Note: the PDK is modified. The flow below ran on IHP SG13G2 with a modified .lib file, in which the cells' delays, pin capacitances and power were randomly rescaled. The results are therefore not those of the original IHP SG13G2. The other PDK files (.lef, .gds, wire RC) are unchanged.

## src/rtl/uart_block_tx.sv

```systemverilog
// Framed block transmitter: buffers up to BLOCK_SIZE bytes from a valid/ready stream and
// sends them as SOF, LEN, payload, CHK over an integrated 8N1 serializer.
module uart_block_tx #(
    parameter int          BLOCK_SIZE   = 8,
    parameter int          CLKS_PER_BIT = 434,
    parameter logic [7:0]  SOF_BYTE     = 8'hA5
) (
    input  logic       clk,
    input  logic       rst,
    input  logic [7:0] s_data,
    input  logic       s_valid,
    output logic       s_ready,
    input  logic       flush,
    output logic       tx,
    output logic       busy,
    output logic       frame_done
);

    localparam int                BAUD_W    = $clog2(CLKS_PER_BIT);
    localparam int                ADDR_W    = (BLOCK_SIZE > 1) ? $clog2(BLOCK_SIZE) : 1;
    localparam logic [BAUD_W-1:0] BAUD_LAST = BAUD_W'(CLKS_PER_BIT - 1);
    localparam logic [7:0]        BLOCK_LEN = 8'(BLOCK_SIZE);

    typedef enum logic [2:0] {
        S_FILL,
        S_LOAD,
        S_START,
        S_DATA,
        S_STOP
    } state_t;

    state_t            state_reg;
    logic [7:0]        count_reg;
    logic [7:0]        len_reg;
    logic [7:0]        chk_reg;
    logic [7:0]        shift_reg;
    logic [8:0]        idx_reg;
    logic [2:0]        bit_reg;
    logic [BAUD_W-1:0] baud_reg;
    logic              tx_reg;
    logic              done_reg;
    logic              run_reg;

    logic [7:0]        buf_mem [0:(1 << ADDR_W) - 1];
    logic [7:0]        rd_data_reg;

    logic              accept;
    logic [7:0]        count_next;
    logic [8:0]        idx_next;
    logic [8:0]        chk_idx;
    logic [ADDR_W-1:0] rd_addr;
    logic              baud_wrap;
    logic [7:0]        next_byte;

    assign accept     = s_valid && s_ready;
    assign count_next = count_reg + {7'd0, accept};
    assign idx_next   = idx_reg + 9'd1;
    assign chk_idx    = {1'b0, len_reg} + 9'd2;
    assign baud_wrap  = (baud_reg == BAUD_LAST);
    // Prefetch the payload byte for idx+1 while the current byte's stop bit is on the line.
    assign rd_addr    = ADDR_W'(idx_reg - 9'd1);

    always_comb begin
        next_byte = rd_data_reg;
        if (idx_next == 9'd1) begin
            next_byte = len_reg;
        end else if (idx_next == chk_idx) begin
            next_byte = len_reg ^ chk_reg;
        end
    end

    always_ff @(posedge clk) begin
        if (accept) begin
            buf_mem[count_reg[ADDR_W-1:0]] <= s_data;
        end
        rd_data_reg <= buf_mem[rd_addr];
    end

    always_ff @(posedge clk or posedge rst) begin
        if (rst) begin
            state_reg <= S_FILL;
            count_reg <= 8'd0;
            len_reg   <= 8'd0;
            chk_reg   <= 8'd0;
            shift_reg <= 8'd0;
            idx_reg   <= 9'd0;
            bit_reg   <= 3'd0;
            baud_reg  <= '0;
            tx_reg    <= 1'b1;
            done_reg  <= 1'b0;
            run_reg   <= 1'b0;
        end else begin
            run_reg  <= 1'b1;
            done_reg <= 1'b0;
            case (state_reg)
                S_FILL: begin
                    if (accept) begin
                        chk_reg <= chk_reg ^ s_data;
                    end
                    count_reg <= count_next;
                    if (count_next == BLOCK_LEN || (flush && count_next != 8'd0)) begin
                        state_reg <= S_LOAD;
                    end
                end
                S_LOAD: begin
                    len_reg   <= count_reg;
                    idx_reg   <= 9'd0;
                    shift_reg <= SOF_BYTE;
                    baud_reg  <= '0;
                    tx_reg    <= 1'b0;
                    state_reg <= S_START;
                end
                S_START: begin
                    if (baud_wrap) begin
                        baud_reg  <= '0;
                        bit_reg   <= 3'd0;
                        tx_reg    <= shift_reg[0];
                        shift_reg <= {1'b0, shift_reg[7:1]};
                        state_reg <= S_DATA;
                    end else begin
                        baud_reg <= baud_reg + BAUD_W'(1);
                    end
                end
                S_DATA: begin
                    if (baud_wrap) begin
                        baud_reg <= '0;
                        if (bit_reg == 3'd7) begin
                            tx_reg    <= 1'b1;
                            state_reg <= S_STOP;
                        end else begin
                            bit_reg   <= bit_reg + 3'd1;
                            tx_reg    <= shift_reg[0];
                            shift_reg <= {1'b0, shift_reg[7:1]};
                        end
                    end else begin
                        baud_reg <= baud_reg + BAUD_W'(1);
                    end
                end
                S_STOP: begin
                    if (baud_wrap) begin
                        baud_reg <= '0;
                        if (idx_reg == chk_idx) begin
                            count_reg <= 8'd0;
                            chk_reg   <= 8'd0;
                            done_reg  <= 1'b1;
                            state_reg <= S_FILL;
                        end else begin
                            idx_reg   <= idx_next;
                            shift_reg <= next_byte;
                            tx_reg    <= 1'b0;
                            state_reg <= S_START;
                        end
                    end else begin
                        baud_reg <= baud_reg + BAUD_W'(1);
                    end
                end
                default: state_reg <= S_FILL;
            endcase
        end
    end

    assign tx         = tx_reg;
    assign busy       = (state_reg != S_FILL);
    assign frame_done = done_reg;
    assign s_ready    = run_reg && (state_reg == S_FILL) && (count_reg < BLOCK_LEN);

endmodule

```

## config.mk

```make
export PLATFORM = ihp-sg13g2
export DESIGN_NAME = uart_block_tx
export DESIGN_NICKNAME = d
export VERILOG_FILES = /design/src/rtl/uart_block_tx.sv
export SDC_FILE = /design/constraint.sdc
export NUM_CORES = 1
export LEC_CHECK = 0
export BUFFER_PORTS_ARGS = -buffer_cell sg13g2_buf_2
export CAP_MARGIN = 10
export CORE_ASPECT_RATIO = 1.5
export CORE_MARGIN = 24
export CORE_UTILIZATION = 30
export CTS_BUF_LIST = sg13g2_buf_16
export DETAILED_ROUTE_END_ITERATION = 8
export GPL_ROUTABILITY_DRIVEN = 1
export LIB_FILES = /design/modified/sg13g2_stdcell_typ_1p20V_25C.lib
export PLACE_DENSITY_LB_ADDON = 0.3
export SYNTH_ARGS = -nofsm -noshare
export SYNTH_HDL_FRONTEND = slang
export SYNTH_SLANG_ARGS = --single-unit
```

## constraint.sdc

```tcl
create_clock -name clk -period 1.4 [get_ports clk]
set_clock_uncertainty 0.05 [all_clocks]
set_input_delay 0.28 -clock clk [delete_from_list [all_inputs] [get_ports clk]]
set_output_delay 0.28 -clock clk [all_outputs]
set_load 0.005 [all_outputs]
```

## ihp-sg13g2_excerpts/config.mk

```make
# Some lines of ihp-sg13g2/config.mk
# A value set with ?= is a default, which the design's own settings replace.
export DONT_USE_CELLS += \
sg13g2_lgcp_1 \
sg13g2_sighold \
sg13g2_slgcp_1 \
sg13g2_dfrbp_2
export CORE_MARGIN ?= 17.5
export PLACE_DENSITY ?= 0.65
export MIN_ROUTING_LAYER    ?= Metal2
export MAX_ROUTING_LAYER    ?= Metal5
```

## ihp-sg13g2_excerpts/tech.lef

```lef
# Some lines of ihp-sg13g2/lef/sg13g2_tech.lef
LAYER Metal2
  TYPE ROUTING ;
  DIRECTION VERTICAL ;
  PITCH 0.48 ;
  WIDTH 0.20 ;
END Metal2
LAYER Metal3
  TYPE ROUTING ;
  DIRECTION HORIZONTAL ;
  PITCH 0.42 ;
  WIDTH 0.20 ;
END Metal3
LAYER Metal4
  TYPE ROUTING ;
  DIRECTION VERTICAL ;
  PITCH 0.48 ;
  WIDTH 0.20 ;
END Metal4
LAYER Metal5
  TYPE ROUTING ;
  DIRECTION HORIZONTAL ;
  PITCH 0.42 ;
  WIDTH 0.20 ;
END Metal5
# Some lines of ihp-sg13g2/lef/sg13g2_stdcell.lef
SITE CoreSite
  CLASS CORE ;
  SIZE 0.48 BY 3.78 ;
END CoreSite
```

## ihp-sg13g2_excerpts/setRC.tcl

```tcl
# Some lines of ihp-sg13g2/setRC.tcl
# Resistance in kohm and capacitance in pF, per um of wire. Final timing uses extracted values instead.
set_layer_rc -layer Metal2 -resistance 2.53519E-03 -capacitance 1.69121E-04
set_layer_rc -layer Metal3 -resistance 1.54329E-03 -capacitance 1.82832E-04
set_layer_rc -layer Metal4 -resistance 6.31424E-04 -capacitance 1.66454E-04
set_layer_rc -layer Metal5 -resistance 6.84051E-04 -capacitance 8.57431E-05
set_wire_rc -signal -resistance 2.07259E-03 -capacitance 1.73072E-04
set_wire_rc -clock -resistance 2.48603E-03 -capacitance 1.44812E-04
```

## ihp-sg13g2_excerpts/modified/cells.lib

```liberty
/* modified .lib (not the original values) */
/* Excerpt of the modified library that the flow read. Cells: for some kinds of gate, the type with
   the most total area after synthesis of the first run. Some cells of the worst setup path after
   layout of the first run are included. Some of that path's arcs have their delay table, with only
   the index points near the path's slews and loads. Of an arc's conditions, only those that set its
   delay on the path are kept. Further tables are examples, with their first few index points only.
   Other cells, attributes and tables are omitted. */
/* /design/modified/sg13g2_stdcell_typ_1p20V_25C.lib (modified) */
library (sg13g2_stdcell_typ_1p20V_25C) {
  delay_model : table_lookup;
  capacitive_load_unit (1,pf);
  leakage_power_unit : "1pW";
  time_unit : "1ns";
  voltage_unit : "1V";
  nom_voltage : 1.2;
  power_lut_template (POWER_7x7ds1) {
    variable_1 : input_transition_time;
    variable_2 : total_output_net_capacitance;
  }
  lu_table_template (TIMING_DELAY_7x7ds1) {
    variable_1 : input_net_transition;
    variable_2 : total_output_net_capacitance;
  }
  power_lut_template (passive_POWER_7x1ds1) {
    variable_1 : input_transition_time;
  }
  cell (sg13g2_a221oi_1) {
    area : 14.5152;
    cell_leakage_power : 235.205;
    pin (Y) {
      direction : "output";
      function : "!((A1*A2)+(B1*B2)+C1)";
      max_capacitance : 0.3;
    }
    pin (A1) {
      direction : "input";
      capacitance : 0.00299622;
      rise_capacitance : 0.00297066;
      fall_capacitance : 0.00302177;
    }
    pin (A2) {
      direction : "input";
      capacitance : 0.00303249;
      rise_capacitance : 0.00308127;
      fall_capacitance : 0.00298373;
    }
    pin (B1) {
      direction : "input";
      capacitance : 0.00295378;
      rise_capacitance : 0.00294537;
      fall_capacitance : 0.00296218;
    }
    pin (B2) {
      direction : "input";
      capacitance : 0.0030508;
      rise_capacitance : 0.0031161;
      fall_capacitance : 0.0029855;
    }
    pin (C1) {
      direction : "input";
      capacitance : 0.00288446;
      rise_capacitance : 0.0029627;
      fall_capacitance : 0.00280621;
    }
  }
  cell (sg13g2_a22oi_1) {
    area : 10.8486;
    pin (Y) {
      direction : "output";
      function : "!((A1*A2)+(B1*B2))";
      max_capacitance : 0.3;
      timing () {
        related_pin : "A2";
        timing_sense : negative_unate;
        timing_type : combinational;
        when : "(A1 * B1)";
        cell_rise (TIMING_DELAY_7x7ds1) {
          index_1 ("0.0186, 0.0966");
          index_2 ("0.001, 0.0234, 0.039");
          values ( \
            "0.0399044, 0.124911, 0.183067", \
            "0.0594342, 0.146868, 0.205384" \
          );
        }
      }
    }
    pin (A1) {
      direction : "input";
      capacitance : 0.00313465;
      rise_capacitance : 0.00311138;
      fall_capacitance : 0.00315792;
    }
    pin (A2) {
      direction : "input";
      capacitance : 0.00312665;
      rise_capacitance : 0.00317853;
      fall_capacitance : 0.00307477;
    }
    pin (B1) {
      direction : "input";
      capacitance : 0.00306825;
      rise_capacitance : 0.0032068;
      fall_capacitance : 0.00292971;
    }
    pin (B2) {
      direction : "input";
      capacitance : 0.00304554;
      rise_capacitance : 0.00310958;
      fall_capacitance : 0.00298152;
    }
  }
  cell (sg13g2_and2_1) {
    area : 9.072;
    cell_leakage_power : 227.056;
    pin (X) {
      direction : "output";
      function : "(A*B)";
      max_capacitance : 0.3;
    }
    pin (A) {
      direction : "input";
      capacitance : 0.00216118;
      rise_capacitance : 0.00216271;
      fall_capacitance : 0.00215963;
    }
    pin (B) {
      direction : "input";
      capacitance : 0.0021557;
      rise_capacitance : 0.00220107;
      fall_capacitance : 0.00211033;
    }
  }
  cell (sg13g2_and4_1) {
    area : 14.5152;
    pin (X) {
      direction : "output";
      function : "(A*B*C*D)";
      max_capacitance : 0.3;
      timing () {
        related_pin : "D";
        timing_sense : positive_unate;
        timing_type : combinational;
        cell_rise (TIMING_DELAY_7x7ds1) {
          index_1 ("0.0186, 0.0966");
          index_2 ("0.001, 0.0234, 0.039");
          values ( \
            "0.145256, 0.231416, 0.278764", \
            "0.174324, 0.260882, 0.308098" \
          );
        }
      }
    }
    pin (A) {
      direction : "input";
      capacitance : 0.0020143;
      rise_capacitance : 0.00200294;
      fall_capacitance : 0.00202567;
    }
    pin (B) {
      direction : "input";
      capacitance : 0.00212142;
      rise_capacitance : 0.00215072;
      fall_capacitance : 0.00209211;
    }
    pin (C) {
      direction : "input";
      capacitance : 0.00211751;
      rise_capacitance : 0.00215472;
      fall_capacitance : 0.0020803;
    }
    pin (D) {
      direction : "input";
      capacitance : 0.00212428;
      rise_capacitance : 0.00216951;
      fall_capacitance : 0.00207903;
    }
  }
  cell (sg13g2_buf_1) {
    area : 7.2576;
    cell_leakage_power : 170.991;
    pin (X) {
      direction : "output";
      function : "A";
      max_capacitance : 0.3;
    }
    pin (A) {
      direction : "input";
      capacitance : 0.00203705;
      rise_capacitance : 0.00206346;
      fall_capacitance : 0.00201065;
    }
  }
  cell (sg13g2_buf_2) {
    area : 9.072;
    pin (X) {
      direction : "output";
      function : "A";
      max_capacitance : 0.6;
      timing () {
        related_pin : "A";
        timing_sense : positive_unate;
        timing_type : combinational;
        cell_rise (TIMING_DELAY_7x7ds1) {
          index_1 ("0.0966, 0.174, 0.3294");
          index_2 ("0.001, 0.0468, 0.078");
          values ( \
            "0.0953786, 0.168017, 0.212609", \
            "0.120088, 0.194238, 0.238897", \
            "0.155848, 0.234311, 0.278244" \
          );
        }
      }
    }
    pin (A) {
      direction : "input";
      capacitance : 0.00235733;
      rise_capacitance : 0.0023967;
      fall_capacitance : 0.00231797;
    }
  }
  cell (sg13g2_dfrbpq_1) {
    area : 48.9888;
    cell_leakage_power : 479.885;
    pin (Q) {
      direction : "output";
      function : "IQ";
      max_capacitance : 0.3;
      timing () {
        related_pin : "CLK";
        timing_sense : non_unate;
        timing_type : rising_edge;
        cell_rise (TIMING_DELAY_7x7ds1) {
          index_1 ("0.0186, 0.0966");
          index_2 ("0.001, 0.0234, 0.039");
          values ( \
            "0.0953503, 0.135149, 0.161572", \
            "0.118269, 0.158418, 0.184912" \
          );
        }
      }
    }
    pin (CLK) {
      direction : "input";
      capacitance : 0.00235423;
      rise_capacitance : 0.00252395;
      fall_capacitance : 0.00215622;
      internal_power () {
        rise_power (passive_POWER_7x1ds1) {
          index_1 ("0.0186, 0.0966");
          values ( \
            "0.0121515, 0.0117266" \
          );
        }
      }
    }
    pin (D) {
      direction : "input";
      capacitance : 0.00120668;
      rise_capacitance : 0.0011981;
      fall_capacitance : 0.00121526;
    }
    pin (RESET_B) {
      direction : "input";
      capacitance : 0.00432366;
      rise_capacitance : 0.0043321;
      fall_capacitance : 0.00431662;
    }
    ff (IQ,IQN) {
      clear : "RESET_B'";
      clocked_on : "CLK";
      next_state : "D";
    }
  }
  cell (sg13g2_inv_1) {
    area : 5.4432;
    cell_leakage_power : 105.845;
    pin (Y) {
      direction : "output";
      function : "!(A)";
      max_capacitance : 0.3;
      timing () {
        related_pin : "A";
        timing_sense : negative_unate;
        timing_type : combinational;
        cell_rise (TIMING_DELAY_7x7ds1) {
          index_1 ("0.0186, 0.0966, 0.174");
          index_2 ("0.001, 0.0234");
          values ( \
            "0.0199478, 0.08235", \
            "0.0386384, 0.123558", \
            "0.0479755, 0.156199" \
          );
        }
      }
    }
    pin (A) {
      direction : "input";
      capacitance : 0.00217926;
      rise_capacitance : 0.00221859;
      fall_capacitance : 0.00213994;
    }
  }
  cell (sg13g2_mux2_1) {
    area : 18.144;
    cell_leakage_power : 443.41;
    pin (X) {
      direction : "output";
      function : "(!S*A0)+(S*A1)";
      max_capacitance : 0.3;
      timing () {
        related_pin : "A0";
        timing_sense : positive_unate;
        timing_type : combinational;
        cell_rise (TIMING_DELAY_7x7ds1) {
          index_1 ("0.0186, 0.0966, 0.174");
          index_2 ("0.001, 0.0234");
          values ( \
            "0.0443246, 0.0839456", \
            "0.0642493, 0.104057", \
            "0.0778078, 0.118117" \
          );
        }
      }
      internal_power () {
        related_pin : "S";
        rise_power (POWER_7x7ds1) {
          index_1 ("0.0186, 0.0966, 0.174");
          index_2 ("0.001, 0.0234, 0.039");
          values ( \
            "0.00943984, 0.00983566, 0.00986426", \
            "0.00934485, 0.0097206, 0.00978134", \
            "0.0093124, 0.00961452, 0.00967858" \
          );
        }
      }
    }
    pin (A0) {
      direction : "input";
      capacitance : 0.00219663;
      rise_capacitance : 0.00223018;
      fall_capacitance : 0.00216308;
    }
    pin (A1) {
      direction : "input";
      capacitance : 0.00227884;
      rise_capacitance : 0.00231225;
      fall_capacitance : 0.00224543;
    }
    pin (S) {
      direction : "input";
      capacitance : 0.00398974;
      rise_capacitance : 0.00402631;
      fall_capacitance : 0.00395318;
    }
  }
  cell (sg13g2_nand2_1) {
    area : 7.2576;
    cell_leakage_power : 90.1826;
    pin (Y) {
      direction : "output";
      function : "!(A*B)";
      max_capacitance : 0.3;
    }
    pin (A) {
      direction : "input";
      capacitance : 0.00277049;
      rise_capacitance : 0.00281053;
      fall_capacitance : 0.00273045;
    }
    pin (B) {
      direction : "input";
      capacitance : 0.002859;
      rise_capacitance : 0.00297219;
      fall_capacitance : 0.00274579;
    }
  }
  cell (sg13g2_nand4_1) {
    area : 10.8864;
    pin (Y) {
      direction : "output";
      function : "!(A*B*C*D)";
      max_capacitance : 0.3;
      timing () {
        related_pin : "D";
        timing_sense : negative_unate;
        timing_type : combinational;
        cell_fall (TIMING_DELAY_7x7ds1) {
          index_1 ("0.0186, 0.0966");
          index_2 ("0.001, 0.0234");
          values ( \
            "0.0597285, 0.187841", \
            "0.0783317, 0.208789" \
          );
        }
      }
    }
    pin (A) {
      direction : "input";
      capacitance : 0.00275619;
      rise_capacitance : 0.00278637;
      fall_capacitance : 0.002726;
    }
    pin (B) {
      direction : "input";
      capacitance : 0.00288993;
      rise_capacitance : 0.0029827;
      fall_capacitance : 0.00279714;
    }
    pin (C) {
      direction : "input";
      capacitance : 0.00290791;
      rise_capacitance : 0.00301288;
      fall_capacitance : 0.00280293;
    }
    pin (D) {
      direction : "input";
      capacitance : 0.00287937;
      rise_capacitance : 0.00299642;
      fall_capacitance : 0.00276232;
    }
  }
  cell (sg13g2_nor2_1) {
    area : 7.2576;
    cell_leakage_power : 87.8989;
    pin (Y) {
      direction : "output";
      function : "!(A+B)";
      max_capacitance : 0.3;
      timing () {
        related_pin : "A";
        timing_sense : negative_unate;
        timing_type : combinational;
        cell_rise (TIMING_DELAY_7x7ds1) {
          index_1 ("0.0186, 0.0966, 0.174");
          index_2 ("0.001, 0.0234");
          values ( \
            "0.0222324, 0.091646", \
            "0.0347736, 0.108141", \
            "0.041588, 0.122534" \
          );
        }
      }
    }
    pin (A) {
      direction : "input";
      capacitance : 0.00301027;
      rise_capacitance : 0.00298206;
      fall_capacitance : 0.00303849;
    }
    pin (B) {
      direction : "input";
      capacitance : 0.00288987;
      rise_capacitance : 0.00296284;
      fall_capacitance : 0.00281689;
    }
  }
  cell (sg13g2_o21ai_1) {
    area : 9.072;
    cell_leakage_power : 113.976;
    pin (Y) {
      direction : "output";
      function : "!((A1+A2)*B1)";
      max_capacitance : 0.3;
      timing () {
        related_pin : "A1";
        timing_sense : negative_unate;
        timing_type : combinational;
        cell_rise (TIMING_DELAY_7x7ds1) {
          index_1 ("0.0186, 0.0966, 0.174");
          index_2 ("0.001, 0.0234, 0.039");
          values ( \
            "0.0594889, 0.199028, 0.294576", \
            "0.08486, 0.227868, 0.323668", \
            "0.101357, 0.252551, 0.348701" \
          );
        }
      }
      internal_power () {
        related_pin : "B1";
        rise_power (POWER_7x7ds1) {
          index_1 ("0.0186, 0.0966, 0.174");
          index_2 ("0.001, 0.0234, 0.039");
          values ( \
            "0.001519, 0.00197964, 0.0019728", \
            "0.00138144, 0.00176794, 0.00180289", \
            "0.00151444, 0.00163819, 0.00176049" \
          );
        }
      }
    }
    pin (A1) {
      direction : "input";
      capacitance : 0.00259609;
      rise_capacitance : 0.00266742;
      fall_capacitance : 0.00252477;
    }
    pin (A2) {
      direction : "input";
      capacitance : 0.00257226;
      rise_capacitance : 0.00271621;
      fall_capacitance : 0.00242832;
    }
    pin (B1) {
      direction : "input";
      capacitance : 0.00247142;
      rise_capacitance : 0.00254071;
      fall_capacitance : 0.00240212;
    }
  }
  cell (sg13g2_or4_1) {
    area : 14.5152;
    cell_leakage_power : 206.021;
    pin (X) {
      direction : "output";
      function : "(A+B+C+D)";
      max_capacitance : 0.3;
      timing () {
        related_pin : "A";
        timing_sense : positive_unate;
        timing_type : combinational;
        cell_rise (TIMING_DELAY_7x7ds1) {
          index_1 ("0.0186, 0.0966, 0.174");
          index_2 ("0.001, 0.0234");
          values ( \
            "0.0587685, 0.119356", \
            "0.0962481, 0.156703", \
            "0.122147, 0.183676" \
          );
        }
      }
    }
    pin (A) {
      direction : "input";
      capacitance : 0.00261373;
      rise_capacitance : 0.00262703;
      fall_capacitance : 0.00260043;
    }
    pin (B) {
      direction : "input";
      capacitance : 0.00252212;
      rise_capacitance : 0.00255757;
      fall_capacitance : 0.00248668;
    }
    pin (C) {
      direction : "input";
      capacitance : 0.00248903;
      rise_capacitance : 0.00254052;
      fall_capacitance : 0.00243755;
    }
    pin (D) {
      direction : "input";
      capacitance : 0.00240611;
      rise_capacitance : 0.00251144;
      fall_capacitance : 0.00230079;
    }
  }
  cell (sg13g2_tiehi) {
    area : 7.2576;
    cell_leakage_power : 86.5185;
    pin (L_HI) {
      direction : "output";
      function : "1";
    }
  }
  cell (sg13g2_xor2_1) {
    area : 14.5152;
    cell_leakage_power : 243.958;
    pin (X) {
      direction : "output";
      function : "(A^B)";
      max_capacitance : 0.3;
      timing () {
        related_pin : "A";
        timing_sense : non_unate;
        timing_type : combinational;
        cell_rise (TIMING_DELAY_7x7ds1) {
          index_1 ("0.0186, 0.0966, 0.174");
          index_2 ("0.001, 0.0234, 0.039");
          values ( \
            "0.035823, 0.116307, 0.17143", \
            "0.0532772, 0.136498, 0.1918", \
            "0.0639585, 0.153494, 0.20926" \
          );
        }
      }
    }
    pin (A) {
      direction : "input";
      capacitance : 0.00436641;
      rise_capacitance : 0.00441837;
      fall_capacitance : 0.00431443;
    }
    pin (B) {
      direction : "input";
      capacitance : 0.00390306;
      rise_capacitance : 0.00396475;
      fall_capacitance : 0.00384138;
    }
  }
}
```

Results with the modified .lib:
==> Cells and area after synthesis of the first run, for the excerpt's cell types <==
{ "synth_cell_usage": {"columns": ["lib_cell", "n", "area_um2"], "rows": [
  ["dfrbpq_1", 131, 6417.5],
  ["mux2_1", 80, 1451.5],
  ["o21ai_1", 47, 426.4],
  ["nor2_1", 42, 304.8],
  ["buf_1", 41, 297.6],
  ["nand2_1", 40, 290.3],
  ["a221oi_1", 18, 261.3],
  ["xor2_1", 13, 188.7],
  ["inv_1", 32, 174.2],
  ["a22oi_1", 16, 173.6],
  ["and2_1", 19, 172.4],
  ["nand4_1", 12, 130.6],
  ["buf_2", 12, 108.9],
  ["and4_1", 4, 58.1],
  ["or4_1", 3, 43.5],
  ["tiehi", 1, 7.3],
  ["other types (21)", 166, 2398.6],
  ["all cells", 677, 12905.2]
]} }

==> Worst setup path after layout of the first run, arc by arc <==
Loads are pin plus wire capacitance. Wire resistance can move a delay away from a plain table lookup.
{ "layout_launch": {"kind": "register to register", "launch_clock_arrival_ns": 0.2721} }
{ "layout_arcs": {"columns": ["lib_cell", "pins", "edge_in_out", "wire_delay_in_ns", "input_transition_ns", "fanout", "load_cap_pF", "cell_delay_ns"], "rows": [
  ["dfrbpq_1", "CLK -> Q", "rise -> rise", 0.0000, 0.0190, 7, 0.0299, 0.1461],
  ["and4_1", "D -> X", "rise -> rise", 0.0002, 0.0775, 2, 0.0078, 0.1933],
  ["buf_4", "A -> X", "rise -> rise", 0.0001, 0.0576, 6, 0.0335, 0.1206],
  ["nand4_1", "C -> Y", "rise -> fall", 0.0001, 0.0504, 1, 0.0042, 0.0830],
  ["a22oi_1", "A2 -> Y", "fall -> rise", 0.0000, 0.0632, 1, 0.0072, 0.0749],
  ["nand4_1", "D -> Y", "rise -> fall", 0.0001, 0.0640, 1, 0.0110, 0.1284],
  ["buf_8", "A -> X", "fall -> fall", 0.0001, 0.1144, 7, 0.0387, 0.1216],
  ["a22oi_1", "A2 -> Y", "fall -> rise", 0.0010, 0.0328, 5, 0.0258, 0.1378],
  ["buf_2", "A -> X", "rise -> rise", 0.0002, 0.1587, 5, 0.0192, 0.1444],
  ["nand2_1", "B -> Y", "rise -> fall", 0.0003, 0.0544, 1, 0.0044, 0.0443],
  ["a22oi_1", "A2 -> Y", "fall -> rise", 0.0000, 0.0285, 1, 0.0018, 0.0455]
]} }
{ "layout_path_end": {"arrival_time_ns": 1.5143, "required_ns": 1.5667, "setup_slack_ns": 0.0524} }

Results with the modified .lib:
==> results of run 1 <==
-- power groups by stage --
stage          Combinational (mW)  Clock [mW]  Sequential [mW]
6_report                   0.0738        5.13             5.53
5_1_grt                    0.0874        5.37             5.53
4_1_cts                    0.0730        5.19             5.53
3_5_place_dp               0.0728           0             5.57
3_3_place_gp               0.0728           0             5.57
2_1_floorplan              0.0411           0             5.57
-- per-stage QoR --
stage	utilization (%)	setup WS [ns]	std cells	power, mW	area (sq um)
floorplan	-	0.0347	749	5.61	13400
global placement	32.0	0.0496	772	5.64	13500
detailed placement	32.0	0.0367	772	5.64	13500
CTS	37.3	0.0120	824	10.8	15700
global route	37.5	0.00761	830	11.0	15800
finish	37.5	0.0524	830	10.7	15800
-- final cells by class --
class                           count  area (sq um)
Clock buffer                       49          2220
Sequential cell                   131          6420
Tie cell                           73           530
Clock inverter                      3          16.3
Timing Repair Buffer              102           933
Multi-Input combinational cell    439          5500
Fill cell                        2610         26400
Inverter                           33           181
-- layout by cell type, fill, tap and decap left out, types with 3 or more instances in the layout --
| cell type | netlist | layout |
|---|---|---|
| buf_8 | 12 | 7 |
| and4_1 | 4 | 3 |
| nor4_1 | 6 | 6 |
| o21ai_1 | 47 | 47 |
| buf_16 | 0 | 49 |
| inv_1 | 32 | 35 |
| and3_1 | 8 | 8 |
| mux2_1 | 80 | 80 |
| a22oi_1 | 16 | 16 |
| nand3_1 | 11 | 11 |
| xnor2_1 | 11 | 11 |
| buf_4 | 8 | 3 |
| nand2b_1 | 12 | 12 |
| dfrbpq_1 | 131 | 130 |
| xor2_1 | 13 | 13 |
| nor2_1 | 42 | 42 |
| buf_2 | 12 | 31 |
| nand2_1 | 40 | 40 |
| mux4_1 | 16 | 16 |
| nand4_1 | 12 | 12 |
| nand3b_1 | 6 | 6 |
| tiehi | 1 | 73 |
| a21oi_1 | 28 | 28 |
| and2_1 | 19 | 19 |
| nor3_1 | 12 | 12 |
| a221oi_1 | 18 | 18 |
| buf_1 | 41 | 61 |
| nor2b_1 | 13 | 13 |
| a21o_1 | 14 | 14 |
| or4_1 | 3 | 3 |
-- cell families (layout without fill, tap and decap cells) --
| group | after synthesis | in the layout |
|---|---|---|
| DFF | 131 | 131 |
| muxes | 96 | 96 |
| xor gates and xnor gates | 24 | 24 |
| other | 1 | 73 |
| buffers and inverters | 106 | 187 |
| and+or+nand+nor | 194 | 194 |
| AOI/OAI and AO/OA | 125 | 125 |
-- what timing repair did --
| action | in CTS | in global routing |
|---|---|---|
| hold buffers | 0 | 0 |
| setup buffers | 0 | 6 |
| endpoints found under the setup margin | 0 | 20 |
| gates resized for setup | 0 | 5 |
-- routing by layer --
layer   track usage [%]  vias up
Metal1                -     2731
Metal2             13.7     2396
Metal3             6.46       77
Metal4            0.298        0
Metal5                0        -
-- critical path: cells and delay by family, from the launching register on --
family | cells | cell delay, ns
AND/OR/NAND/NOR | 4 | 0.44
buffers and inverters | 3 | 0.38
AO/OA/AOI/OAI | 3 | 0.26
flip-flops | 1 | 0.15
-- final timing paths --
check                      slack [ns]    startpoint             to  depth (start not counted)
min reg2reg                      0.12  count_reg[7]   count_reg[7]                          1
max reg2reg                      0.05    len_reg[4]   shift_reg[7]                         10
max                              0.05    len_reg[4]   shift_reg[7]                         10
max in group asynchronous        0.73           rst     bit_reg[2]                          4
min in group asynchronous        0.20           rst   count_reg[3]                          2
min                              0.08     s_data[0]  buf_mem[3][0]                          2
==> summary.md, run 1 <==
| Metric | Value |
|---|---|
| Net Sw Power | 1.59 mW |
| Worst Max-Slew Pin Slew | 0.319 ns |
| Critical Path Sink Type | flip-flop |
| Starting Density | 30.6% |
| Worst hold slack | 0.0847 ns |
| Most frequent cell after synthesis | dfrbpq_1 |
| Post-synth top cells | 131 x dfrbpq_1, 80 x mux2_1, 47 x o21ai_1, 42 x nor2_1, 41 x buf_1 |
| Setup TNS | 0 ns |
| Count of input and output buffers | 15 |
| Wire length on Metal2 | 14000 um |
| Row count | 66 |
| Failing checks | max-fanout violations |
| Distinct cell type count after synthesis | 37 |
| Die X | 217 um |
| Detailed Route Iter0 Violations | 240 |
| CP Launch Type | flip-flop |
| ANT nets after route | 0 |
| Critical path's slowest cell | and4_1 |
| Vias in the first global route | 5428 |
| Die footprint | 65600 sq um |
| Final Max Tran Viols | 0 |
| CTS Root Cell | buf_16 |
| Synth warnings | 1 |
| Largest net degree at the start of global routing | 17 |
| Final setup fails | 0 |
| Sinks on Clock Net | 131 |
| Io pins | 16 |
| Seq pwr share | 51.5% |
| DR WL Metal4 | 694 um |
| DR DRC count | 0 |
| Crit path DAT | 1.51 ns |
| Final Hold Vio Count | 0 |
| Top cell type by total area after synthesis | dfrbpq_1 |
| Max-fanout violation count | 1 |
| Fraction of the mapped netlist area in simple logic gates | 13.7% |
| Synth Cell Area | 12900 sq um |
| Leakage | 2580 nW |
| Cell-internal power | 9.14 mW |
| Critical Path, Cell by Cell | and4_1 > buf_4 > nand4_1 > a22oi_1 > nand4_1 > buf_8 > a22oi_1 > buf_2 > nand2_1 > a22oi_1 |
| Layout cell share with drive strength beyond 1 | 12.0% |
| Nets | 841 |
| Drt pass-1 iters | 4 |
| Final min period | 1.35 ns |
| Synth Register Bits | 131 |
| Min-Delay Path Class | in2reg |
| Run status | finished with violations |
| Compound-Gate Fraction of Synth Area | 10.2% |
| Logic pwr share | 0.7% |
| Area growth, synth to finish | 22.4% |
| Setup CP Type | reg2reg |
| Seq/Total Area, Yosys | 49.7% |
| Slew HR | 87.3% |
| Top cells by area, synth | dfrbpq_1 50%, mux2_1 11%, mux4_1 4.7%, o21ai_1 3.3%, nor2_1 2.4% |
| Detailed Place HPWL | 17200 um |
| Ys flop type | dfrbpq_1 |
| Worst-path clk slew | 0.02 ns |
| Num CTS Buffers | 49 |
| RePlAce Congestion | 0.465 |
| Syn Inst Count | 677 |
| Wire per inst | 28.0 um |
| H-tree depth | 5 |
| Highest clock rate | 742 MHz |
| Post-synthesis xor/xnor area fraction | 2.70% |
| Worst path max stage delay | 0.19 ns |
| Grt ovf | 0 |
| Post-Route WL | 23200 um |
| Core area | 42200 sq um |
| Worst-Skew Late Latency | 0.29 ns |
| Max Cap Viol | 0 |
| Period utilisation layout | 96.3% |
| Clock share of power | 47.8% |
| Die height | 302 um |
| Well Taps | 0 |
| Max reg flops | 64 |
| Initial antenna violation count | 0 |
| First-pass GRT wire length | 36700 um |
| ANT cells | 0 |
| Top sig layer | Metal4 |
| Critical Path RT | 1.57 ns |
| Detail-routed via count per cell | 6.27 |
| RSZ-0062 raised after global routing | false |
| Vias | 5204 |
| Pwr/cell area | 680 nW/um^2 |
| Main combinational cell family by area after synthesis | multiplexers |
| Switching share of power | 14.8% |
| CTS Buffer Depth | 3 |
| CP max FO | 7 |
| Synth top area share | 49.7% |
| Mean Syn Cell Area | 19.1 sq um |
| Metal3 wire length | 8540 um |
| Overall routing resource usage | 4.88% |
| VDD IR max | 14400 uV |
| Most frequent CP cell | a22oi_1 |
| Post-synthesis mux area share | 16.0% |
| TritonCTS clock tree | done |
Power figures use the tool's default switching activity.
==> run 2, diff against run 1 <==
--- a/config.mk
+++ b/config.mk
@@ -5,6 +5,7 @@
 export SDC_FILE = /design/constraint.sdc
 export NUM_CORES = 1
 export LEC_CHECK = 0
+export ABC_AREA = 1
 export BUFFER_PORTS_ARGS = -buffer_cell sg13g2_buf_2
 export CAP_MARGIN = 10
 export CORE_ASPECT_RATIO = 1.5
Results with the modified .lib:
==> run 2 against run 1 <==
Against the previous run:
- count of clock-buffer cells in the layout stayed put
- cell count up 23%
- synthesized area rose by 1.9%
- global-route usage rose by 0.23 points
- largest cell class unchanged
- critical endpoint is now shift_reg[1]
- via count up 11%
- sequential share of layout area shrank 0.24 points
- the flow still finishes with violations (max-fanout violations)
- sequential power up 20%
- synthesized cell count grew 29%
- non-clock buffer count is 36 lower
==> summary.md, run 2 <==
| Metric | Value |
|---|---|
| Cell-internal power | 11.2 mW (+22%) |
| Worst Max-Slew Pin Slew | 0.326 ns (+0.00696 ns) |
| Largest net degree at the start of global routing | 17 (unchanged) |
| Net Sw Power | 3.54 mW (+120%) |
| Post-synth top cells | 144 x inv_1, 140 x nor2_1, 131 x dfrbpq_1, 82 x nor2b_1, 76 x a21oi_1 |
| Max Cap Viol | 0 (unchanged) |
| Setup CP Type | reg2reg |
| Synth top area share | 48.8% (-0.93 points) |
| Well Taps | 0 (unchanged) |
| Count of input and output buffers | 15 (unchanged) |
| CTS Buffer Depth | 3 (unchanged) |
| Overall routing resource usage | 5.11% (+0.23 points) |
| Critical Path RT | 1.57 ns (about the same) |
| Initial antenna violation count | 0 (unchanged) |
| Slew HR | 87.0% (-0.28 points) |
| Total power | 14.7 mW (+37%) |
| Distinct cell type count after synthesis | 33 (-11%) |
| Commonest non-fill, non-tap cell in the layout | inv_1 |
| Seq pwr share | 45.3% (-6.2 points) |
| Max reg flops | 64 (unchanged) |
| Core area | 43300 sq um (+2.7%) |
| Die X | 219 um (+0.74%) |
| Critical Path Sink Type | flip-flop |
| Vias in the first global route | 5797 (+6.8%) |
| CTS Root Cell | buf_16 |
| Post_cts resized | 0 (unchanged) |
| Non-Filler Instances | 1025 (+23%) |
| Final Hold Vio Count | 0 (unchanged) |
| Io pins | 16 (unchanged) |
| Most frequent cell after synthesis | inv_1 |
| Detailed Route Iter0 Violations | 249 (+3.8%) |
| Die footprint | 66700 sq um (+1.5%) |
| Starting Density | 30.4% (-0.23 points) |
| Nets | 1036 (+23%) |
| # Post-CTS Setup Buffers | 0 (unchanged) |
| Syn Inst Count | 874 (+29%) |
| Ys flop type | dfrbpq_1 |
| Max-fanout violation count | 1 (unchanged) |
| Layout cell share with drive strength beyond 1 | 10.8% (-1.2 points) |
| Period utilisation layout | 86.2% (-10 points) |
| Leakage | 2630 nW (+1.9%) |
| Worst-Skew Late Latency | 0.29 ns (about the same) |
| Crit path DAT | 1.38 ns (-0.13 ns) |
| Most frequent cells in the layout | 147 x inv_1, 140 x nor2_1, 131 x dfrbpq_1 |
| CTS Hold Bufs | 0 (unchanged) |
| Pwr/cell area | 925 nW/um^2 (+36%) |
| Worst-path clk slew | 0.02 ns (about the same) |
| Synth Register Bits | 131 (unchanged) |
| Seq/Total Area, Yosys | 48.8% (-0.93 points) |
| Drt pass-1 iters | 4 (unchanged) |
| Grt ovf | 0 (unchanged) |
| Vias | 5769 (+11%) |
| ANT cells | 0 (unchanged) |
| Area growth, synth to finish | 20.8% |
| Synth warnings | 1 (unchanged) |
| Logic pwr share | 19.8% (+19 points) |
| TritonCTS clock tree | done |
| Sinks on Clock Net | 131 (unchanged) |
| Run status | finished with violations |
| First-pass GRT wire length | 38900 um (+5.8%) |
| Top cell type by total area after synthesis | dfrbpq_1 |
| Synth Cell Area | 13200 sq um (+1.9%) |
| Mean Syn Cell Area | 15.0 sq um (-21%) |
| Final setup fails | 0 (unchanged) |
| CP max FO | 8 (+1) |
| Die height | 304 um (+0.80%) |
| Top cells by area, synth | dfrbpq_1 49%, nor2_1 7.7%, inv_1 6.0%, nor2b_1 5.7%, a21oi_1 5.2% |
| Wire per inst | 24.1 um (-14%) |
| Detailed Place HPWL | 19200 um (+12%) |
| H-tree depth | 5 (unchanged) |
| Post-Route WL | 24700 um (+6.4%) |
| Min-Delay Path Class | reg2reg |
| Row count | 67 (+1.5%) |
| Switching share of power | 24.1% (+9.3 points) |
| Failing checks | max-fanout violations |
| Num CTS Buffers | 49 (unchanged) |
| Final Max Tran Viols | 0 (unchanged) |
| Detail-routed via count per cell | 5.63 (-10%) |
| DR DRC count | 0 (unchanged) |
| Highest clock rate | 829 MHz (+12%) |
| RSZ-0062 raised after global routing | false |
| ANT nets after route | 0 (unchanged) |
| CP Launch Type | flip-flop |
| VDD IR max | 16400 uV (+14%) |
| Setup TNS | 0 ns (unchanged) |
| Placed Cells | 973 (+26%) |
| Final min period | 1.21 ns (-0.141 ns) |
| RePlAce Congestion | 0.459 (-1.4%) |
| Clock share of power | 34.9% (-13 points) |
==> run 2: metrics by stage <==
| step | util [%] | hold WS (ns) | area (sq um) | setup WS [ns] |
|---|---|---|---|---|
| after floorplan | - | 0.107 | 13700 | 0.154 |
| after global placement | 31.5 | 0.115 | 13600 | 0.176 |
| final | 36.7 | 0.118 | 15900 | 0.194 |
| after detailed placement | 31.5 | 0.116 | 13600 | 0.174 |
| after global routing | 36.7 | 0.118 | 15900 | 0.0670 |
| after CTS | 36.7 | 0.120 | 15900 | 0.172 |
==> run 2: power groups by stage <==
stage,sequential (mW),clock [mW],combinational [mW]
5_1_grt,6.73,5.35,3.28
4_1_cts,6.68,5.18,2.93
3_5_place_dp,6.71,0,2.91
6_report,6.66,5.12,2.91
3_3_place_gp,6.71,0,2.90
2_1_floorplan,6.54,0,2.39
==> run 2: layout make-up <==
cell class                      instances  area (sq um)
Inverter                              151           853
Timing Repair Buffer                   66           521
Sequential cell                       131          6420
Fill cell                            2826         27400
Clock inverter                          3          16.3
Tie cell                               73           530
Multi-Input combinational cell        552          5330
Clock buffer                           49          2220
==> run 2: worst paths after layout <==
check                      startpoint      endpoint  slack (ns)  cells after the start
max                        idx_reg[0]  shift_reg[1]        0.19                     10
min                        bit_reg[1]    bit_reg[1]        0.12                      2
max reg2reg                idx_reg[0]  shift_reg[1]        0.19                     10
min reg2reg                bit_reg[1]    bit_reg[1]        0.12                      2
max in group asynchronous         rst    idx_reg[0]        0.71                      4
min in group asynchronous         rst  state_reg[1]        0.23                      2
==> run 2: logic make-up after synthesis <==
family	synth area share, %
AOI/OAI and AO/OA	9.72
xor gates and xnor gates	3.97
buffers and inverters	10.7
DFF	48.8
muxes	2.62
other	0.0552
and+or+nand+nor	24.2
==> run 2: layer usage <==
layer	vias to the layer above	wire (um)	GRT usage, %
Metal5	-	0	0
Metal4	0	840	0.262
Metal3	103	8740	6.57
Metal2	2572	15100	14.5
Metal1	3094	-	-
==> run 2: critical path: stages, from the launching register on <==
cell and delay, ns:
dfrbpq_1 0.15, nor2_1 0.15, inv_1 0.20, nor4_1 0.08, nand3_1 0.08, nor3_2 0.10
buf_1 0.19, a21oi_1 0.06, nor2b_1 0.04, nor2b_1 0.03, nor2b_1 0.01
==> run 3, diff against run 2 <==
--- a/config.mk
+++ b/config.mk
@@ -10,7 +10,7 @@
 export CAP_MARGIN = 10
 export CORE_ASPECT_RATIO = 1.5
 export CORE_MARGIN = 24
-export CORE_UTILIZATION = 30
+export CORE_UTILIZATION = 40
 export CTS_BUF_LIST = sg13g2_buf_16
 export DETAILED_ROUTE_END_ITERATION = 8
 export GPL_ROUTABILITY_DRIVEN = 1
Results with the modified .lib:
==> run 3 against run 2 <==
Against the previous run:
- die area shrank 21%
- first-iteration DRC count increased by 29%
- final area increased by 0.19%
- clock power barely moved
- the flow still finishes with violations (max-fanout violations)
- core utilization rose by 12 points
- total power is 0.20% lower
==> summary.md, run 3 (synthesized netlist as in run 2, its figures left out) <==
| Metric | Value |
|---|---|
| Run status | finished with violations |
| Failing checks | max-fanout violations |
| VDD IR max | 11800 uV (-28%) |
| Overall routing resource usage | 6.15% (+1.0 points) |
| Wire per inst | 23.0 um (-4.8%) |
| Worst Max-Slew Pin Slew | 0.279 ns (-0.0466 ns) |
| Period utilisation layout | 81.8% (-4.4 points) |
| # Post-CTS Setup Buffers | 0 (unchanged) |
| Io pins | 16 (unchanged) |
| WHS Path Cells | 2 (unchanged) |
| Commonest non-fill, non-tap cell in the layout | inv_1 |
| Worst setup endpoint | idx_reg[2] |
| Most frequent cells in the layout | 147 x inv_1, 140 x nor2_1, 131 x dfrbpq_1 |
| Max reg flops | 64 (unchanged) |
| Placed Cells | 975 (+0.21%) |
| Pwr/cell area | 922 nW/um^2 (-0.40%) |
| Critical Path Sink Type | flip-flop |
| TritonCTS clock tree | done |
| Slew HR | 88.9% (+1.9 points) |
| H-tree depth | 5 (unchanged) |
| CTS Root Cell | buf_16 |
| Row count | 58 (-13%) |
| Num CTS Buffers | 49 (unchanged) |
| RePlAce Congestion | 0.462 (+0.68%) |
| Max-fanout violation count | 1 (unchanged) |
| Crit path DAT | 1.30 ns (-0.08 ns) |
| Reg2reg end | idx_reg[2] |
| Die X | 196 um (-10%) |
| Most frequent CP cell | nor2_1 |
| Post_cts resized | 0 (unchanged) |
| Critical path's slowest cell | dfrbpq_1 |
| Detailed Place HPWL | 17900 um (-7.1%) |
| ANT cells | 0 (unchanged) |
| Detail-routed via count per cell | 5.64 (+0.29%) |
| Detailed Route Iter0 Violations | 321 (+29%) |
| Critical Path RT | 1.56 ns (about the same) |
| Post-Route WL | 23600 um (-4.6%) |
| Worst reg-to-reg setup slack | 0.26 ns (+0.06 ns) |
| Critical path's top delay family | simple AND/OR/NAND/NOR gates |
| Max Cap Viol | 0 (unchanged) |
| DR DRC count | 0 (unchanged) |
| Initial antenna violation count | 0 (unchanged) |
| Critical Path, Cell by Cell | inv_1 > nor3_1 > nand2_1 > nor3_1 > nor2b_1 > nor2_1 > nor2_1 > nand2_1 > nor2_1 > nor2_1 > nor2_1 > nor2_2 > buf_2 > nor2_1 > a21oi_1 > inv_1 |
| Sinks on Clock Net | 131 (unchanged) |
| Worst-path clk slew | 0.02 ns (about the same) |
| Well Taps | 0 (unchanged) |
| Count of input and output buffers | 15 (unchanged) |
| Vias in the first global route | 5777 (-0.35%) |
| Vias | 5797 (+0.49%) |
| First-pass GRT wire length | 37600 um (-3.4%) |
| CTS Hold Bufs | 0 (unchanged) |
| Setup TNS | 0 ns (unchanged) |
| Die footprint | 53000 sq um (-21%) |
| Largest net degree at the start of global routing | 17 (unchanged) |
| ANT nets after route | 0 (unchanged) |
| Critical path launch point | len_reg[4] |
| Area growth, synth to finish | 21.0% |
| Worst Reg-to-Reg Cells | 16 (+6) |
| Worst path max stage delay | 0.15 ns (-0.05 ns) |
| Drt pass-1 iters | 4 (unchanged) |
| Grt ovf | 0 (unchanged) |
| CP max FO | 8 (unchanged) |
| Worst-Skew Late Latency | 0.28 ns (about the same) |
| Final Hold Vio Count | 0 (unchanged) |
| Core area | 32400 sq um (-25%) |
| CTS Buffer Depth | 3 (unchanged) |
| Nets | 1038 (+0.19%) |
| Min-Delay Path Class | reg2reg |
| Setup CP Type | reg2reg |
| Non-Filler Instances | 1027 (+0.20%) |
| Layout cell share with drive strength beyond 1 | 10.6% (-0.22 points) |
| WP buf/inv | 3 (+1) |
| Final Max Tran Viols | 0 (unchanged) |
| RSZ-0062 raised after global routing | false |
| CP Launch Type | flip-flop |
| Final setup fails | 0 (unchanged) |
| Starting Density | 40.6% (+10 points) |
| Final min period | 1.14 ns (-0.0615 ns) |
| Leakage | 1640 nW (-38%) |
| Highest clock rate | 873 MHz (+5.4%) |
| Die height | 270 um (-11%) |
| Critical path depth | 16 (+6) |
| Launch point of the worst reg-to-reg path | len_reg[4] |
-- run 3: per-stage QoR --
stage	setup slack, ns	power [mW]	hold slack (ns)	area [sq um]	utilization, %
after detailed placement	0.192	9.57	0.115	13700	42.2
after global placement	0.199	9.55	0.114	13700	42.2
after floorplan	0.154	8.93	0.107	13700	-
final	0.255	14.7	0.118	15900	49.1
after CTS	0.244	14.7	0.119	15900	49.1
after global routing	0.116	15.3	0.132	15900	49.1
-- run 3: how the worst min path moves through the flow --
stage          slack (ns)  startpoint    endpoint
2_1_floorplan        0.11  bit_reg[0]  bit_reg[0]
3_3_place_gp         0.11  bit_reg[1]  bit_reg[1]
3_5_place_dp         0.12  bit_reg[1]  bit_reg[1]
4_1_cts              0.12  bit_reg[1]  bit_reg[1]
5_1_grt              0.13  bit_reg[1]  bit_reg[1]
6_report             0.12  bit_reg[1]  bit_reg[1]
-- run 3: layout make-up --
type | count | area, sq um
fill | 1895 | 16500
sequential | 131 | 6420
multi-input combinational | 552 | 5330
clock buffer | 49 | 2220
inverter | 151 | 853
timing repair buffer | 68 | 552
tie | 73 | 530
clock inverter | 3 | 16.3
-- run 3: worst register-to-register path, stage delays in order (launching register included) --
cell and delay (ns):
dfrbpq_1 0.15, inv_1 0.10, nor3_1 0.09, nand2_1 0.05, nor3_1 0.05, nor2b_1 0.03
nor2_1 0.06, nor2_1 0.02, nand2_1 0.04, nor2_1 0.03, nor2_1 0.05, nor2_1 0.03
nor2_2 0.08, buf_2 0.15, nor2_1 0.02, a21oi_1 0.04, inv_1 0.03
-- run 3: power breakdown --
| group | switching (mW) | total (mW) | internal [mW] |
|---|---|---|---|
| Clock | 1.51 | 5.11 | 3.60 |
| Sequential | 0.338 | 6.68 | 6.34 |
| Combinational | 1.65 | 2.88 | 1.23 |
| Total | 3.50 | 14.7 | 11.2 |
-- run 3: layer usage --
layer | wire, um | track usage [%]
Metal5 | 0 | 0
Metal4 | 786 | 0.0752
Metal3 | 8580 | 7.93
Metal2 | 14200 | 17.7
